## src/rtl/mux2_rr_arbiter.sv

```systemverilog
// Round-robin grant sequencer for a shared 2:1 valid/ready mux; grants are held for a whole packet.
// Optional MUX2_ARB_BURST_LIMIT_EN caps each grant at MAX_BURST beats.
module mux2_rr_arbiter #(
  parameter int WIDTH     = 8,
  parameter int MAX_BURST = 4
) (
  input  logic             clk,
  input  logic             rst_n,
  input  logic             in0_valid,
  input  logic [WIDTH-1:0] in0_data,
  input  logic             in0_last,
  output logic             in0_ready,
  input  logic             in1_valid,
  input  logic [WIDTH-1:0] in1_data,
  input  logic             in1_last,
  output logic             in1_ready,
  output logic             out_valid,
  output logic [WIDTH-1:0] out_data,
  output logic             out_last,
  input  logic             out_ready,
  output logic             sel,
  output logic [1:0]       grant
);

  // State encoding doubles as the one-hot grant.
  typedef enum logic [1:0] {
    IDLE = 2'b00,
    G0   = 2'b01,
    G1   = 2'b10
  } state_t;

  state_t state, state_next;
  logic   prio, prio_next;
  logic   sel_next;
  logic   xfer;
  logic   release_now;

  assign grant = state;

  always_comb begin
    out_data  = sel ? in1_data : in0_data;
    out_last  = sel ? in1_last : in0_last;
    out_valid = 1'b0;
    in0_ready = 1'b0;
    in1_ready = 1'b0;
    case (state)
      G0: begin
        out_valid = in0_valid;
        in0_ready = out_ready;
      end
      G1: begin
        out_valid = in1_valid;
        in1_ready = out_ready;
      end
      default: ;
    endcase
  end

  assign xfer = out_valid && out_ready;

`ifdef MUX2_ARB_BURST_LIMIT_EN
  logic [7:0] beats;
  logic       burst_hit;

  // The transfer that brings beats up to MAX_BURST ends the grant.
  assign burst_hit   = (beats == 8'(MAX_BURST - 1));
  assign release_now = xfer && (out_last || burst_hit);

  always_ff @(posedge clk or negedge rst_n) begin
    if (!rst_n) begin
      beats <= 8'd0;
    end else if (release_now) begin
      beats <= 8'd0;
    end else if (xfer && (beats != 8'(MAX_BURST))) begin
      beats <= beats + 8'd1;
    end
  end
`else
  assign release_now = xfer && out_last;
`endif

  always_comb begin
    state_next = state;
    prio_next  = prio;
    case (state)
      IDLE: begin
        if (in0_valid && in1_valid) begin
          state_next = prio ? G1 : G0;
        end else if (in0_valid) begin
          state_next = G0;
        end else if (in1_valid) begin
          state_next = G1;
        end
      end
      G0: begin
        if (release_now) begin
          prio_next  = 1'b1;
          state_next = in1_valid ? G1 : IDLE;
        end
      end
      G1: begin
        if (release_now) begin
          prio_next  = 1'b0;
          state_next = in0_valid ? G0 : IDLE;
        end
      end
      default: state_next = IDLE;
    endcase
    // sel keeps its last granted value while idle.
    sel_next = sel;
    if (state_next == G0) begin
      sel_next = 1'b0;
    end else if (state_next == G1) begin
      sel_next = 1'b1;
    end
  end

  always_ff @(posedge clk or negedge rst_n) begin
    if (!rst_n) begin
      state <= IDLE;
      prio  <= 1'b0;
      sel   <= 1'b0;
    end else begin
      state <= state_next;
      prio  <= prio_next;
      sel   <= sel_next;
    end
  end

endmodule

```

## config.mk

```make
export PLATFORM = ihp-sg13g2
export DESIGN_NAME = mux2_rr_arbiter
export DESIGN_NICKNAME = d
export VERILOG_FILES = /design/src/rtl/mux2_rr_arbiter.sv
export SDC_FILE = /design/constraint.sdc
export NUM_CORES = 1
export LEC_CHECK = 0
export BUFFER_PORTS_ARGS = -buffer_cell sg13g2_buf_1
export CAP_MARGIN = 20
export CORE_AREA = 24 24 87 90
export DETAILED_ROUTE_END_ITERATION = 12
export DIE_AREA = 0 0 111 114
export PLACE_DENSITY = 0.48
export RECOVER_POWER = 25
export SYNTH_ARGS = -nofsm -noshare
export SYNTH_HDL_FRONTEND = slang
export SYNTH_SLANG_ARGS = --single-unit
```

## constraint.sdc

```tcl
create_clock -name clk -period 0.8 [get_ports clk]
set_input_delay 0.08 -clock clk [delete_from_list [all_inputs] [get_ports clk]]
set_output_delay 0.08 -clock clk [all_outputs]
set_load 0.005 [all_outputs]
```

==> results.yml <==
sta:
  tightestPinTransition_ns: 0.121
  finalHoldViolCount: 0
  fin_skew_ns: 0.00141
  rsz0062_at_grt: "yes"
  post-route-min-period_ns: 0.830
  max_freq_mhz: 1200
  fanout_violations: 0
  setup_viol: 4
  worst_slack_ns: -0.0302
  timing.slew.headroom_pct: 95.2
  drv_slew: 0
  fin_crit_sh_pct: 104
cts:
  tritoncts: "built"
  clk_latency_ns: 0.14
  holdBufCountCts: 0
  root_buffer: "buf_2"
  htreeDepth: 1
  cts_buffers: 3
  cts.path.max_buffers: 2
  path_clk_slew_ns: 0.03
  cts_sinks: 4
worst_setup_path:
  slowest_stage: "dfrbpq_2"
  required_ns: 0.81
  reg2regPathDepth: 4
  end_kind: "register"
  cp-start-kind: "register"
  r2r_start: "sel"
  cp_data_arrival_time_ns: 0.84
  crit_cells: 4
  cp_num_buf_inv: 0
  critPathLaunch: "sel"
  path_max_fanout: 6
  reg2reg_setup_slack_ns: -0.03
  worstSetupEndpoint: "sel"
  path_class: "register to register"
  worstPathCellList: "mux2_2 > a21o_1 > nand4_1 > a21oi_1"
  critical_path.max_stage_delay_ns: 0.19
  reg2reg_to: "sel"
  cp_top_family: "compound AO/OA/AOI/OAI gates"
power:
  power.total_w: 0.00144
  peakVddDrop_uv: 3940
  powerDensity_nw_per_um2: 1320
  total_leakage_power_nw: 172
drt:
  firstDrtPassIters: 4
  drt_iter0_drc: 18
  drc: 0
  routed_wl_mm: 2.37
  dr.max_layer_used: "Metal4"
  wl_metal2_um: 813
  metal4WireLength_um: 9
  via_per_inst: 5.04
  wl_metal3_mm: 1.55
  ant_nets: 0
  vias: 479
  wl_per_cell_um: 24.9
cells_and_area:
  mostFrequentLayoutCells: "buf_1 (42), buf_2 (10), mux2_2 (9)"
  fin_nets: 120
  syn_to_final_growth_pct: 60.3
  diodes: 0
  fill_cells: 278
  post-route-util_pct: 28.7
  drive_gt1_share_pct: 27.4
  final_common_cell: "buf_1"
place:
  gp_congestion: 0.617
  place_ws_ns: -0.0147
  portBuffers: 37
  hpwl_mm: 2.11
synth:
  ys_types: 18
  avgSynthCellArea_um2: 16.2
  yosys-top-cells-area: "dfrbpq_1 (29%), mux2_2 (26%), buf_16 (6.7%)"
  netlist_instances: 42
  synth_area_leader_cell: "dfrbpq_1"
  yosysWarnings: 1
  yosysTopAreaCellShare_pct: 28.8
  synth_area_um2: 680
  ys_ff_latch: 4
  synth_seq_area_share_pct: 28.8
  synth_nets: 65
global_route:
  grt.overflow.total: 0
  grt_max_degree: 9
  grt_pass1_wl_mm: 3.56
  grt_usage_pct: 2.73
  antenna_found_initial: 0
  grt_pass1_vias: 508
die:
  n_tap_cell: 0
  core_um2: 3800
  fp.dieArea_um2: 12700
  start_util_pct: 17.9
  num_rows: 16
  die_y_um: 114
  pin_count: 38
  die_w_um: 111
flow_run:
  maxCapViolations: 0
run_status:
  violations: "negative setup slack"
  run_status: "finished with violations"
worst_hold_path:
  hp-class: "primary input to asynchronous set/reset pin"
sequential cells by signal, indices dropped and copies added (netlist names):
register  count
prio          1
sel           1
grant         2
per-stage QoR:
stage,hold slack (ns),area (µm²),TNS (ns),std cells
final,0.193,1090,-0.0730,95
after global routing,0.201,1090,-0.373,95
after CTS,0.192,1060,-0.0527,93
after detailed placement,0.335,982,-0.0152,88
after global placement,0.340,982,-0.0274,88
after floorplan,0.177,684,-0.0460,42
cells in the mapped netlist:
cell	number
a21o_1	2
a21oi_1	1
a221oi_1	1
and2_1	2
buf_16	1
dfrbpq_1	4
inv_1	5
mux2_1	1
mux2_2	9
nand2_1	2
nand2b_1	1
nand3_1	3
nand3b_1	2
nand4_1	2
nor2_1	3
nor2b_1	1
o21ai_1	1
or2_1	1
final cells by class:
| cell class | count | area (µm²) | area share, % |
|---|---|---|---|
| clock buffers | 3 | 27.2 | 2.50 |
| inverters | 5 | 27.2 | 2.50 |
| multi-input cells | 32 | 419 | 38.4 |
| flip-flops and latches | 4 | 201 | 18.5 |
| repair buffers | 51 | 415 | 38.1 |
cell families after synthesis:
kind of cell    after synthesis  synth area share, %
buf+inv                       6                 10.7
flops                         4                 28.8
simple gates                 17                 22.9
compound gates                5                 8.53
mux                          10                 29.1
where the power goes:
part           internal (W)  switching (W)
clock network     0.0000731      0.0000498
registers          0.000409      0.0000554
logic              0.000522       0.000328
total               0.00100       0.000433
layer usage:
metal   up-vias  global-route usage, %
Metal4        0                      0
Metal1      258                      -
Metal2      217                   4.90
Metal5        -                      0
Metal3        4                   5.83
timing repair:
action                                  4_1_cts  5_1_grt
endpoints found under the hold margin         0        0
pin swaps                                     1        2
gates resized for setup                       7        7
setup buffers                                 2        2
endpoints found under the setup margin       11        8
worst min path at each step:
stage                     to  slack [ns]  cells past startpoint
floorplan           grant[0]        0.18                      0
global placement    grant[1]        0.34                      1
detailed placement  grant[1]        0.34                      1
CTS                 grant[0]        0.19                      1
global route        grant[1]        0.20                      1
finish              grant[0]        0.19                      1
Power figures use the tool's default switching activity.
